### src/rtl/dps_bus_initiator.sv
// dps_bus_initiator
// CPU-side master for the DPS bus. Core load/store requests are queued in a
// small FIFO and issued one at a time over the DPS request/busy handshake.
// Writes are posted. Reads hold the request path until the DPS returns data
// or a timeout expires, so completions reach the core in issue order.
// The block also terminates the DPS interrupt line. It latches the IRQ number,
// acks the DPS for one cycle, and holds the interrupt for the core until the
// core acks it.
//
// Handshakes:
//   core -> FIFO : a request is taken on any cycle with iCORE_REQ && !oCORE_BUSY.
//                  A request offered while busy is dropped, not retried.
//   FIFO -> DPS  : oDPS_REQ is only raised when !iDPS_BUSY. A raised oDPS_REQ
//                  is therefore accepted in that same cycle.
//   DPS -> core  : iDPS_VALID is honoured only while a read is outstanding.
//                  oCORE_VALID pulses for one cycle, and oCORE_ERR qualifies it.
//   IRQ          : DPS holds iDPS_IRQ_REQ until oDPS_IRQ_ACK. The core holds the
//                  interrupt until it pulses iCORE_IRQ_ACK.
//
// Ports:
//   iCLOCK, inRESET                         clock, async active-low reset
//   iCORE_REQ/RW/ADDR/DATA, oCORE_BUSY      core request side
//   oCORE_VALID/DATA/ERR                    read completion to core
//   oDPS_REQ/RW/ADDR/DATA, iDPS_BUSY        DPS request side
//   iDPS_VALID/DATA                         DPS read data
//   iDPS_IRQ_REQ/NUM, oDPS_IRQ_ACK          DPS interrupt side
//   oCORE_IRQ_VALID/NUM, iCORE_IRQ_ACK      core interrupt side
module dps_bus_initiator #(
    parameter int REQ_DEPTH = 4,
    parameter int TIMEOUT   = 1023
) (
    input  logic        iCLOCK,
    input  logic        inRESET,
    input  logic        iCORE_REQ,
    output logic        oCORE_BUSY,
    input  logic        iCORE_RW,
    input  logic [31:0] iCORE_ADDR,
    input  logic [31:0] iCORE_DATA,
    output logic        oCORE_VALID,
    output logic [31:0] oCORE_DATA,
    output logic        oCORE_ERR,
    output logic        oDPS_REQ,
    input  logic        iDPS_BUSY,
    output logic        oDPS_RW,
    output logic [31:0] oDPS_ADDR,
    output logic [31:0] oDPS_DATA,
    input  logic        iDPS_VALID,
    input  logic [31:0] iDPS_DATA,
    input  logic        iDPS_IRQ_REQ,
    input  logic [5:0]  iDPS_IRQ_NUM,
    output logic        oDPS_IRQ_ACK,
    output logic        oCORE_IRQ_VALID,
    output logic [5:0]  oCORE_IRQ_NUM,
    input  logic        iCORE_IRQ_ACK
);
    localparam int               PTR_W    = $clog2(REQ_DEPTH);
    localparam logic [PTR_W-1:0] PTR_ONE  = PTR_W'(1);
    localparam logic [PTR_W:0]   CNT_ONE  = (PTR_W+1)'(1);
    localparam logic [PTR_W:0]   CNT_FULL = (PTR_W+1)'(REQ_DEPTH);
    // The counter starts at 0 on the first RD_WAIT cycle, so TIMEOUT-1 marks
    // the TIMEOUT-th waiting cycle.
    localparam logic [15:0]      TO_LAST  = 16'(TIMEOUT - 1);

    localparam logic [0:0] ST_IDLE    = 1'b0;
    localparam logic [0:0] ST_RD_WAIT = 1'b1;
    localparam logic [0:0] IRQ_IDLE   = 1'b0;
    localparam logic [0:0] IRQ_HOLD   = 1'b1;

    // Request FIFO storage. It is not reset, because the pointers and count
    // define which entries are valid.
    logic              fifo_rw   [REQ_DEPTH];
    logic [31:0]       fifo_addr [REQ_DEPTH];
    logic [31:0]       fifo_data [REQ_DEPTH];
    logic [PTR_W-1:0]  wr_ptr;
    logic [PTR_W-1:0]  rd_ptr;
    logic [PTR_W:0]    count;

    logic [0:0]        req_state;
    logic [15:0]       to_cnt;
    logic [0:0]        irq_state;

    logic              push;
    logic              pop;
    logic              fifo_empty;
    logic              dps_req;
    logic              timed_out;

    assign fifo_empty = (count == '0);
    assign oCORE_BUSY = (count == CNT_FULL);
    assign push       = iCORE_REQ && !oCORE_BUSY;

    // Issue only from IDLE. At most one read is ever outstanding.
    assign dps_req    = (req_state == ST_IDLE) && !fifo_empty && !iDPS_BUSY;
    assign pop        = dps_req;
    assign timed_out  = (to_cnt == TO_LAST);

    // The address, data and direction are don't-care without a request. They
    // are driven to 0 so that the bus stays quiet, including during reset.
    assign oDPS_REQ   = dps_req;
    assign oDPS_RW    = dps_req && fifo_rw[rd_ptr];
    assign oDPS_ADDR  = dps_req ? fifo_addr[rd_ptr] : 32'd0;
    assign oDPS_DATA  = dps_req ? fifo_data[rd_ptr] : 32'd0;

    always_ff @(posedge iCLOCK) begin
        if (push) begin
            fifo_rw[wr_ptr]   <= iCORE_RW;
            fifo_addr[wr_ptr] <= iCORE_ADDR;
            fifo_data[wr_ptr] <= iCORE_DATA;
        end
    end

    // Pointers wrap naturally because REQ_DEPTH is a power of two.
    always_ff @(posedge iCLOCK or negedge inRESET) begin
        if (!inRESET) begin
            wr_ptr <= '0;
            rd_ptr <= '0;
            count  <= '0;
        end else begin
            if (push) wr_ptr <= wr_ptr + PTR_ONE;
            if (pop)  rd_ptr <= rd_ptr + PTR_ONE;
            if (push && !pop)      count <= count + CNT_ONE;
            else if (!push && pop) count <= count - CNT_ONE;
        end
    end

    // Request FSM. Writes are posted and leave the FSM in IDLE. A read parks
    // it in RD_WAIT until data arrives or the timeout fires. Data takes
    // priority over a timeout that expires in the same cycle.
    always_ff @(posedge iCLOCK or negedge inRESET) begin
        if (!inRESET) begin
            req_state   <= ST_IDLE;
            to_cnt      <= '0;
            oCORE_VALID <= 1'b0;
            oCORE_DATA  <= 32'd0;
            oCORE_ERR   <= 1'b0;
        end else begin
            oCORE_VALID <= 1'b0;
            oCORE_ERR   <= 1'b0;
            if (req_state == ST_IDLE) begin
                if (dps_req && !fifo_rw[rd_ptr]) begin
                    req_state <= ST_RD_WAIT;
                    to_cnt    <= '0;
                end
            end else begin
                if (iDPS_VALID) begin
                    oCORE_VALID <= 1'b1;
                    oCORE_DATA  <= iDPS_DATA;
                    req_state   <= ST_IDLE;
                end else if (timed_out) begin
                    oCORE_VALID <= 1'b1;
                    oCORE_DATA  <= 32'd0;
                    oCORE_ERR   <= 1'b1;
                    req_state   <= ST_IDLE;
                end else begin
                    to_cnt <= to_cnt + 16'd1;
                end
            end
        end
    end

    // IRQ FSM. While the core holds an interrupt, the DPS line is not sampled.
    // A second request therefore waits until the core acks the first one.
    always_ff @(posedge iCLOCK or negedge inRESET) begin
        if (!inRESET) begin
            irq_state       <= IRQ_IDLE;
            oDPS_IRQ_ACK    <= 1'b0;
            oCORE_IRQ_VALID <= 1'b0;
            oCORE_IRQ_NUM   <= 6'd0;
        end else begin
            oDPS_IRQ_ACK <= 1'b0;
            if (irq_state == IRQ_IDLE) begin
                if (iDPS_IRQ_REQ) begin
                    oDPS_IRQ_ACK    <= 1'b1;
                    oCORE_IRQ_VALID <= 1'b1;
                    oCORE_IRQ_NUM   <= iDPS_IRQ_NUM;
                    irq_state       <= IRQ_HOLD;
                end
            end else if (iCORE_IRQ_ACK) begin
                oCORE_IRQ_VALID <= 1'b0;
                irq_state       <= IRQ_IDLE;
            end
        end
    end
endmodule
### config.mk
export PLATFORM = ihp-sg13g2
export DESIGN_NAME = dps_bus_initiator
export DESIGN_NICKNAME = d
export VERILOG_FILES = /design/src/rtl/dps_bus_initiator.sv
export SDC_FILE = /design/constraint.sdc
export NUM_CORES = 1
export LEC_CHECK = 0
export BUFFER_PORTS_ARGS = -buffer_cell sg13g2_buf_2
export CAP_MARGIN = 20
export CORE_UTILIZATION = 50
export CTS_BUF_LIST = sg13g2_buf_8 sg13g2_buf_16
export CTS_CLUSTER_DIAMETER = 50
export DETAILED_ROUTE_END_ITERATION = 10
export GPL_TIMING_DRIVEN = 0
export HOLD_SLACK_MARGIN = 0.12
export PLACE_DENSITY = 0.77
export SETUP_SLACK_MARGIN = 0.02
export SLEW_MARGIN = 20
export SYNTH_ARGS = -nofsm -noshare
export SYNTH_HDL_FRONTEND = slang
export SYNTH_SLANG_ARGS = --single-unit
### constraint.sdc
create_clock -name iCLOCK -period 1.55 [get_ports iCLOCK]
set_input_delay 0.31 -clock iCLOCK [delete_from_list [all_inputs] [get_ports iCLOCK]]
set_output_delay 0.31 -clock iCLOCK [all_outputs]
set_load 0.05 [all_outputs]
==> results of run 1 <==
-- synthesized netlist by cell type --
library cell / instances / share of area (%)
dfrbpq_1: 327 / 60
mux2_1: 268 / 18
nand2_1: 71 / 1.9
and2_1: 68 / 2.3
mux4_1: 65 / 9.2
o21ai_1: 35 / 1.2
buf_1: 21 / 0.57
buf_2: 19 / 0.64
buf_4: 19 / 1.0
buf_8: 18 / 1.6
nor2_1: 18 / 0.49
xor2_1: 12 / 0.65
xnor2_1: 8 / 0.43
nand3_1: 7 / 0.24
nor2b_1: 7 / 0.24
nand2b_1: 6 / 0.20
inv_1: 5 / 0.10
nand3b_1: 5 / 0.24
nand4_1: 3 / 0.12
nor2_2: 3 / 0.12
a21oi_1: 2 / 0.068
and4_1: 2 / 0.11
nor3_1: 2 / 0.068
nor4_1: 2 / 0.081
or2_1: 2 / 0.068
a21oi_2: 1 / 0.054
a22oi_1: 1 / 0.040
and3_1: 1 / 0.047
buf_16: 1 / 0.17
nand2_2: 1 / 0.041
nor3_2: 1 / 0.061
nor4_2: 1 / 0.081
tiehi: 1 / 0.027
-- tightest hold or removal path, delay by kind of cell --
family | cells | cell delay [ns]
and+or+nand+nor | 1 | 0.04
AOI/OAI and AO/OA | 1 | 0.05
buffers and inverters | 1 | 0.06
-- final timing paths --
kind	start	to	slack [ns]	cells after the start
setup reg to reg	count[0]$_DFFE_PN0P_	fifo_data[0][29]$_DFFE_PP_	0.11	9
max in group asynchronous	inRESET	oCORE_DATA[31]$_DFFE_PN0P_	0.32	5
setup / recovery	rd_ptr[0]$_DFFE_PN0P_	oDPS_ADDR[21]	-0.08	8
hold reg to reg	oCORE_DATA[16]$_DFFE_PN0P_	oCORE_DATA[16]$_DFFE_PN0P_	0.28	2
min in group asynchronous	inRESET	wr_ptr[1]$_DFFE_PN0P_	0.35	2
hold / removal	iDPS_DATA[27]	oCORE_DATA[27]$_DFFE_PN0P_	0.16	3
-- layout make-up --
cell class                 count  area, um^2
fill                        2147       16100
clock inverter                20         145
multi-input combinational    592        9790
timing repair buffer         317        4530
tie                          260        1890
inverter                       5        27.2
buffer                        74        1480
clock buffer                  62        2530
sequential                   327       16000
-- power by group through the flow --
stage / clock (mW) / combinational, mW / sequential [mW]
finish: 7.91 / 14.2 / 18.3
global route: 8.29 / 14.9 / 18.6
CTS: 7.95 / 13.7 / 18.3
detailed placement: 0 / 11.5 / 18.3
global placement: 0 / 11.0 / 18.2
floorplan: 0 / 8.10 / 18.5
-- per-layer routing --
| layer | up-vias | global-route usage (%) | part of all wire [%] |
|---|---|---|---|
| Metal1 | 4940 | - | - |
| Metal2 | 4253 | 24.1 | 55 |
| Metal5 | - | 0 | 0.0019 |
| Metal3 | 101 | 14.9 | 43 |
| Metal4 | 2 | 0.0840 | 1.4 |
-- flip-flops by register name, indices dropped and copies added (netlist names), 2 cells and up --
register,flops
to_cnt,16
fifo_rw,4
rd_ptr,2
oCORE_DATA,32
count,3
wr_ptr,2
fifo_addr,128
fifo_data,128
oCORE_IRQ_NUM,6
-- cells by family after synthesis --
kind of cell           Yosys count  synth area share [%]
flip-flops                     327                  59.7
multiplexers                   333                  27.3
buffers and inverters           83                  4.09
AO/OA/AOI/OAI                   39                  1.35
AND/OR/NAND/NOR                200                  6.42
XOR/XNOR                        20                  1.08
other                            1                0.0270
-- per-stage QoR --
step | hold slack, ns | cells | utilization, %
after detailed placement | 0.276 | 1551 | 59.5
after global placement | 0.271 | 1479 | 58.5
after floorplan | 0.265 | 1262 | -
final | 0.164 | 1657 | 69.4
after global routing | 0.120 | 1657 | 69.4
after CTS | 0.132 | 1646 | 68.5
-- what timing repair did --
item	4_1_cts	5_1_grt
endpoints found under the setup margin	273	261
hold buffers	0	0
pin swaps	20	44
setup buffers	14	15
resized for setup	292	58
==> impl_metrics.env, run 1 <==
export IMPL_wl_mm=52.8
export IMPL_cp_num_buf_inv=6
export IMPL_grt_antenna_before_repair=0
export IMPL_ys_seq_elements=327
export IMPL_syn_to_final_growth_pct=35.7
export IMPL_synth_cell_types=33
export IMPL_die_height_um=267
export IMPL_wl_metal4_um=762
export IMPL_num_rows=60
export IMPL_grt_max_degree=9
export IMPL_grtUsageTotal_pct=9.53
export IMPL_worst_slack_ns=-0.0770
export IMPL_drt_iter0_drc=397
export IMPL_setup_violations_final=57
export IMPL_final_cell_mix="dfrbpq_1 (322), mux2_1 (268), tiehi (260)"
export IMPL_dr_wl_metal3_mm=22.7
export IMPL_crit_family="buffers and inverters"
export IMPL_drt_vias_per_instance=5.61
export IMPL_grt_pass1_vias=10300
export IMPL_nets=1744
export IMPL_ys_warn_count=1
export IMPL_ioPinCount=219
export IMPL_initial_core_util_pct=51.1
export IMPL_cp_required_ns=1.24
export IMPL_maxCapViolations=0
export IMPL_drt_metal2_wl_mm=29.3
export IMPL_mostFrequentLayoutCell="dfrbpq_1"
export IMPL_grt_setup_unrepaired="yes"
export IMPL_clk_latency_ns=0.32
export IMPL_hold_path_class="input pin to register"
export IMPL_route_detailed_drc=0
export IMPL_critPathKind="register to output port"
export IMPL_endpoint_kind="output port"
export IMPL_power_share_switching_pct=24.4
export IMPL_tap_cells=0
export IMPL_arrival_ns=1.32
export IMPL_finalInstanceArea_mm2=0.0364
export IMPL_cts_htree_levels=3
export IMPL_drv_fanout=0
export IMPL_dp_final_hpwl_mm=38.8
export IMPL_preCtsSetupSlack_ns=-0.675
export IMPL_final_max_slew_viol_count=0
export IMPL_antenna_cells=0
export IMPL_period_needed_ns=1.63
export IMPL_coreArea_mm2=0.0525
export IMPL_violations="negative setup slack"
export IMPL_powerDensity_mw_per_mm2=1110
export IMPL_numCtsBuffers=57
export IMPL_port_buffers=217
export IMPL_gp_congestion=0.566
export IMPL_grt_pass1_wl_mm=79.5
export IMPL_placed_area_mm2=0.0312
export IMPL_crit_chain="buf_8, buf_1, buf_8, buf_8, buf_16, mux4_1, and2_2, buf_8"
export IMPL_cp_start_kind="register"
export IMPL_slowest_stage="mux4_1"
export IMPL_power_mw=40.4
export IMPL_ctsLongestPathBuffers=3
export IMPL_finalCritPeriodShare_pct=105
export IMPL_seq_power_share_pct=45.3
export IMPL_wire_per_inst_um=31.8
export IMPL_cts_root_buffer="buf_8"
export IMPL_avgSynthCellArea_um2=26.8
export IMPL_drive_above_1_share_pct=28.0
export IMPL_vias=9296
export IMPL_worstMarginPinSlew_ns=0.305
export IMPL_ant_nets=0
export IMPL_dieArea_mm2=0.0711
export IMPL_tns_ns=-2.71
export IMPL_comb_power_share_pct=35.1
export IMPL_path_clk_slew_ns=0.03
export IMPL_cts_tree="built"
export IMPL_p_switching_mw=9.85
export IMPL_max_freq_mhz=615
export IMPL_clkSinkCount=327
export IMPL_grt_overflow_total=0
export IMPL_p_int_mw=30.5
export IMPL_final_hold_viol_count=0
export IMPL_slowest_delay_ns=0.22
export IMPL_ys_seq_area_share_pct=59.7
export IMPL_p_clk_share_pct=19.6
export IMPL_maxSlewHeadroom_pct=87.9
export IMPL_die_w_um=267
export IMPL_cp_common_cell="buf_8"
export IMPL_max_vdd_ir_drop_v=0.0222
export IMPL_outcome="complete, but fails checks"
export IMPL_dr_pass1_iters=4
export IMPL_skew_ns=0.00734
export IMPL_syn_area_mm2=0.0268
export IMPL_p_leak_nw=1370
export IMPL_crit_fanout=8
export IMPL_syn_inst=1003
Power figures use the tool's default switching activity.
==> run 2: changes to the inputs <==
- BUFFER_PORTS_ARGS: -buffer_cell sg13g2_buf_2 -> unset
- DONT_BUFFER_PORTS: unset -> 1
- PLACE_DENSITY: 0.77 -> 0.72
==> run 2 against run 1 <==
Net effect: hold slack improved by 0.0043 ns; the run ends with max-fanout violations, negative setup slack unresolved; clock skew increased by 0.0061 ns; largest power group unchanged; via count decreased by 4.0%; flip-flop and latch count unchanged; critical path type unchanged.
==> impl_metrics.env, run 2 (synthesis results as in run 1) <==
export IMPL_outcome="complete, but fails checks"
export IMPL_violations="max-fanout violations, negative setup slack"
export IMPL_final_max_slew_viol_count=0
export IMPL_dr_wl_metal3_mm=23.2
export IMPL_drt_iter0_drc=336
export IMPL_grt_max_degree=68
export IMPL_dieArea_mm2=0.0711
export IMPL_r2r_slack_ns=0.09
export IMPL_grt_pass1_wl_mm=76.9
export IMPL_crit_fanout=6
export IMPL_final_cell_mix="dfrbpq_1 (324), mux2_1 (268), tiehi (260)"
export IMPL_cp_start_kind="register"
export IMPL_cp_depth=7
export IMPL_grtUsageTotal_pct=9.27
export IMPL_dp_cells=1323
export IMPL_drv_fanout=2
export IMPL_hold_depth=3
export IMPL_max_vdd_ir_drop_v=0.0213
export IMPL_initial_core_util_pct=51.1
export IMPL_hold_start="iDPS_VALID"
export IMPL_cp_common_cell="buf_16"
export IMPL_worst_slack_ns=-0.0735
export IMPL_clkSinkCount=327
export IMPL_grt_overflow_total=0
export IMPL_cts_tree="built"
export IMPL_setup_violations_final=60
export IMPL_nets=1627
export IMPL_p_leak_nw=1410
export IMPL_drive_above_1_share_pct=19.1
export IMPL_ctsLongestPathBuffers=3
export IMPL_wire_per_inst_um=33.3
export IMPL_gp_congestion=0.557
export IMPL_hold_end="oCORE_DATA[5]$_DFFE_PN0P_"
export IMPL_critPathKind="register to output port"
export IMPL_arrival_ns=1.31
export IMPL_clk_latency_ns=0.33
export IMPL_endpoint_kind="output port"
export IMPL_cts_htree_levels=3
export IMPL_die_w_um=267
export IMPL_maxSlewHeadroom_pct=87.8
export IMPL_syn_to_final_growth_pct=33.7
export IMPL_reg_largest_list="fifo_addr x128, fifo_data x128, oCORE_DATA x32"
export IMPL_drt_metal2_wl_mm=28.0
export IMPL_r2r_end="oCORE_DATA[9]$_DFFE_PN0P_"
export IMPL_drt_vias_per_instance=5.76
export IMPL_power_mw=40.0
export IMPL_ant_nets=0
export IMPL_grt_setup_unrepaired="yes"
export IMPL_skew_ns=0.0135
export IMPL_crit_family="buffers and inverters"
export IMPL_dp_final_hpwl_mm=36.2
export IMPL_antenna_cells=0
export IMPL_port_buffers=0
export IMPL_route_detailed_drc=0
export IMPL_powerDensity_mw_per_mm2=1110
export IMPL_max_freq_mhz=616
export IMPL_r2r_start="req_state$_DFF_PN0_"
export IMPL_worst_r2r_path_depth=10
export IMPL_ioPinCount=219
export IMPL_hold_path_class="input pin to register"
export IMPL_vias=8921
export IMPL_crit_chain="buf_8, buf_16, buf_16, buf_1, buf_16, mux4_1, and2_2"
export IMPL_mostFrequentLayoutCell="dfrbpq_1"
export IMPL_die_height_um=267
export IMPL_grt_pass1_vias=9882
export IMPL_wl_metal4_um=435
export IMPL_slowest_delay_ns=0.19
export IMPL_path_clk_slew_ns=0.03
export IMPL_dr_pass1_iters=4
export IMPL_coreArea_mm2=0.0525
export IMPL_final_hold_viol_count=0
export IMPL_grt_antenna_before_repair=0
export IMPL_numCtsBuffers=59
export IMPL_wl_mm=51.6
export IMPL_maxCapViolations=0
export IMPL_worstMarginPinSlew_ns=0.306
export IMPL_cp_num_buf_inv=5
export IMPL_num_rows=60
export IMPL_cts_root_buffer="buf_8"
export IMPL_tap_cells=0
export IMPL_slowest_stage="mux4_1"
export IMPL_cp_required_ns=1.24
export IMPL_finalCritPeriodShare_pct=105
export IMPL_fin_cells=1548
export IMPL_fillerInstances=2121
export IMPL_period_needed_ns=1.62
## run 2: changes by cell type in the layout (fill, tap and decap cells not counted), sizes merged
cell	change
buf	-216
dlygate4sd3	+106
inv	+1
## run 2: where the power goes
group          switching, mW  internal [mW]
Sequential              2.17           16.9
Combinational           4.67           7.19
Clock                   2.87           6.17
## run 2: repair_timing
| action | 4_1_cts | 5_1_grt |
|---|---|---|
| gates cloned | 0 | 0 |
| setup endpoints to repair | 283 | 251 |
| hold buffers | 105 | 2 |
| hold endpoints to repair | 367 | 57 |
| setup buffers | 19 | 12 |
| gates resized for setup | 233 | 36 |
| pin swaps | 26 | 45 |
## run 2: through the flow
| stage | setup slack [ns] | hold slack, ns | TNS [ns] | cell area (um^2) | utilization, % |
|---|---|---|---|---|---|
| floorplan | 0.114 | 0.265 | 0 | 28700 | - |
| finish | -0.0735 | 0.168 | -2.06 | 35900 | 68.4 |
| CTS | -0.146 | 0.0676 | -6.57 | 35500 | 67.6 |
| global placement | -0.171 | 0.276 | -4.73 | 28700 | 54.7 |
| global route | -0.163 | 0.143 | -7.40 | 35900 | 68.4 |
| detailed placement | -0.753 | 0.281 | -95.53 | 29200 | 55.6 |
## run 2: layout make-up
type / instances / area (um^2) / area share, %
plain buffers: 74 / 1490 / 4.14
tie cells: 260 / 1890 / 5.26
clock inverters: 21 / 158 / 0.440
multi-input cells: 592 / 9860 / 27.5
clock buffers: 71 / 2980 / 8.31
flip-flops and latches: 327 / 16000 / 44.7
inverters: 5 / 27.2 / 0.0758
repair buffers: 198 / 3470 / 9.67
## run 2: worst max path at each step
stage	to	slack (ns)	startpoint
floorplan	oDPS_DATA[22]	0.11	iDPS_BUSY
global placement	oDPS_DATA[8]	-0.17	iDPS_BUSY
detailed placement	oDPS_ADDR[25]	-0.75	rd_ptr[0]$_DFFE_PN0P_
CTS	oDPS_DATA[3]	-0.15	req_state$_DFF_PN0_
global route	oDPS_DATA[31]	-0.16	rd_ptr[0]$_DFFE_PN0P_
finish	oDPS_DATA[31]	-0.07	rd_ptr[0]$_DFFE_PN0P_
## run 2: worst min-delay path, cell delays in order
cell and delay (ns):
buf_4 0.06, nand2_1 0.04, o21ai_1 0.05
## run 2: layer usage
| metal | track usage [%] | vias to the layer above | share of wire (%) |
|---|---|---|---|
| Metal3 | 15.0 | 75 | 45 |
| Metal5 | 0 | - | 0 |
| Metal4 | 0 | 0 | 0.84 |
| Metal1 | - | 4714 | - |
| Metal2 | 22.9 | 4132 | 54 |
==> run 3: changes to the inputs <==
- clock period: 1.55 -> 1.65 ns (I/O delays scaled with it)
==> run 3 against run 2 <==
Net effect: the flow now finishes without violations; sequential share of layout area shrank 0.070 points; count of clock-buffer cells in the layout is the same; register-to-register slack gained 0.03 ns; highest routed layer unchanged; power shrank 6.5%.
==> impl_metrics.env, run 3 (synthesis results as in run 1) <==
export IMPL_power_share_switching_pct=24.4
export IMPL_setup_violations_final=0
export IMPL_final_max_slew_viol_count=0
export IMPL_cts_tree="built"
export IMPL_drt_vias_per_instance=5.74
export IMPL_drv_fanout=0
export IMPL_cp_num_buf_inv=5
export IMPL_max_freq_mhz=611
export IMPL_initial_core_util_pct=51.1
export IMPL_fin_util_pct=68.5
export IMPL_route_detailed_drc=0
export IMPL_maxSlewHeadroom_pct=87.0
export IMPL_max_vdd_ir_drop_v=0.0196
export IMPL_outcome="finished, final reports clean"
export IMPL_drive_above_1_share_pct=18.2
export IMPL_worstMarginPinSlew_ns=0.326
export IMPL_grt_setup_unrepaired="yes"
export IMPL_final_cell_mix="dfrbpq_1 (324), mux2_1 (268), tiehi (260)"
export IMPL_seq_power_share_pct=47.9
export IMPL_port_buffers=0
export IMPL_holdWs_ns=0.147
export IMPL_grt_overflow_total=0
export IMPL_dp_cells=1323
export IMPL_gp_congestion=0.557
export IMPL_cts_root_buffer="buf_8"
export IMPL_fin_cells=1563
export IMPL_cts_htree_levels=3
export IMPL_cp_start_kind="register"
export IMPL_comb_power_share_pct=29.4
export IMPL_antenna_cells=0
export IMPL_clk_latency_ns=0.33
export IMPL_dr_pass1_iters=4
export IMPL_grt_pass1_wl_mm=77.6
export IMPL_grt_pass1_vias=9932
export IMPL_crit_family="buffers and inverters"
export IMPL_drt_iter0_drc=317
export IMPL_p_switching_mw=9.12
export IMPL_reg_largest_list="fifo_addr x128, fifo_data x128, oCORE_DATA x32"
export IMPL_fillerInstances=2095
export IMPL_arrival_ns=1.31
export IMPL_final_hold_viol_count=0
export IMPL_grt_antenna_before_repair=0
export IMPL_seq_area_mm2=0.0160
export IMPL_crit_fanout=8
export IMPL_num_rows=60
export IMPL_critPathKind="register to output port"
export IMPL_numCtsBuffers=59
export IMPL_dieArea_mm2=0.0711
export IMPL_period_needed_ns=1.64
export IMPL_syn_to_final_growth_pct=33.9
export IMPL_worst_slack_ns=0.0145
export IMPL_maxCapViolations=0
export IMPL_preCtsSetupSlack_ns=-0.673
export IMPL_mostFrequentLayoutCell="dfrbpq_1"
export IMPL_hold_path_class="input pin to register"
export IMPL_p_leak_nw=1410
export IMPL_coreArea_mm2=0.0525
export IMPL_cp_common_cell="buf_16"
export IMPL_multi_input_area_mm2=0.00984
export IMPL_wl_mm=52.2
export IMPL_tap_cells=0
export IMPL_crit_chain="nor3_2, nor2b_2, buf_8, buf_16, buf_16, buf_16, buf_16, and2_2"
export IMPL_nets=1642
export IMPL_cp_required_ns=1.32
export IMPL_slowest_stage="dfrbpq_1"
export IMPL_die_height_um=267
export IMPL_grt_max_degree=44
export IMPL_wire_per_inst_um=33.4
export IMPL_p_int_mw=28.3
export IMPL_dp_final_hpwl_mm=36.2
export IMPL_grtUsageTotal_pct=9.39
export IMPL_slowest_delay_ns=0.25
export IMPL_skew_ns=0.0121
export IMPL_path_clk_slew_ns=0.03
export IMPL_ctsLongestPathBuffers=3
export IMPL_ioPinCount=219
export IMPL_endpoint_kind="output port"
export IMPL_p_clk_share_pct=22.7
export IMPL_vias=8973
export IMPL_finalCritPeriodShare_pct=99.1
export IMPL_die_w_um=267
export IMPL_powerDensity_mw_per_mm2=1040
export IMPL_clkSinkCount=327
export IMPL_ant_nets=0
run 3: cell types whose count changed in the layout (fill, tap and decap cells not counted), sizes merged:
cell and delta:
dlygate4sd3 +15
run 3: metrics by stage:
stage               power [mW]  TNS (ns)  area (um^2)
CTS                       37.3     -1.47        35500
global route              38.7     -2.92        35900
finish                    37.4         0        35900
detailed placement        27.2    -73.05        29200
floorplan                 25.0         0        28700
global placement          26.6     -2.25        28700
run 3: what timing repair did:
action | in CTS | in global routing
hold buffers | 108 | 13
setup buffers | 13 | 8
pin swaps | 25 | 16
gates resized for setup | 215 | 23
hold endpoints to repair | 311 | 22
setup endpoints to repair | 236 | 202
run 3: path summary, 6_finish.rpt:
path	cells past startpoint	startpoint	end	slack, ns
min in group asynchronous	1	inRESET	rd_ptr[1]$_DFFE_PN0P_	0.62
worst max register to register	11	count[0]$_DFFE_PN0P_	fifo_data[1][20]$_DFFE_PP_	0.12
worst max-delay path	8	count[1]$_DFFE_PN0P_	oDPS_DATA[19]	0.01
worst min-delay path	2	iDPS_IRQ_REQ	oCORE_IRQ_VALID$_DFFE_PN0P_	0.15
worst min register to register	2	to_cnt[7]$_DFFE_PN0P_	to_cnt[7]$_DFFE_PN0P_	0.28
max in group asynchronous	4	inRESET	oCORE_DATA[0]$_DFFE_PN0P_	0.21
run 3: layer usage:
layer   global-route usage, %  wire [um]  share of wire, %  vias to the layer above
Metal4                 0.0600        738               1.4                        0
Metal1                      -          -                 -                     4738
Metal3                   15.3      23700                45                      105
Metal5                      0          0                 0                        -
Metal2                   23.0      27800                53                     4130
run 3: cell type report:
cell class	instances	share of cell area, %
tie cells	260	5.25
repair buffers	212	9.72
multi-input cells	592	27.4
inverters	5	0.0757
clock inverters	21	0.439
flip-flops and latches	327	44.6
clock buffers	71	8.29
plain buffers	75	4.26
run 3: power groups by stage:
stage | clock, mW | combinational [mW] | sequential (mW)
after floorplan | 0 | 7.61 | 17.4
after global placement | 0 | 8.75 | 17.9
after detailed placement | 0 | 9.20 | 18.0
after CTS | 8.53 | 10.9 | 17.9
after global routing | 8.84 | 11.7 | 18.2
final | 8.49 | 11.0 | 17.9
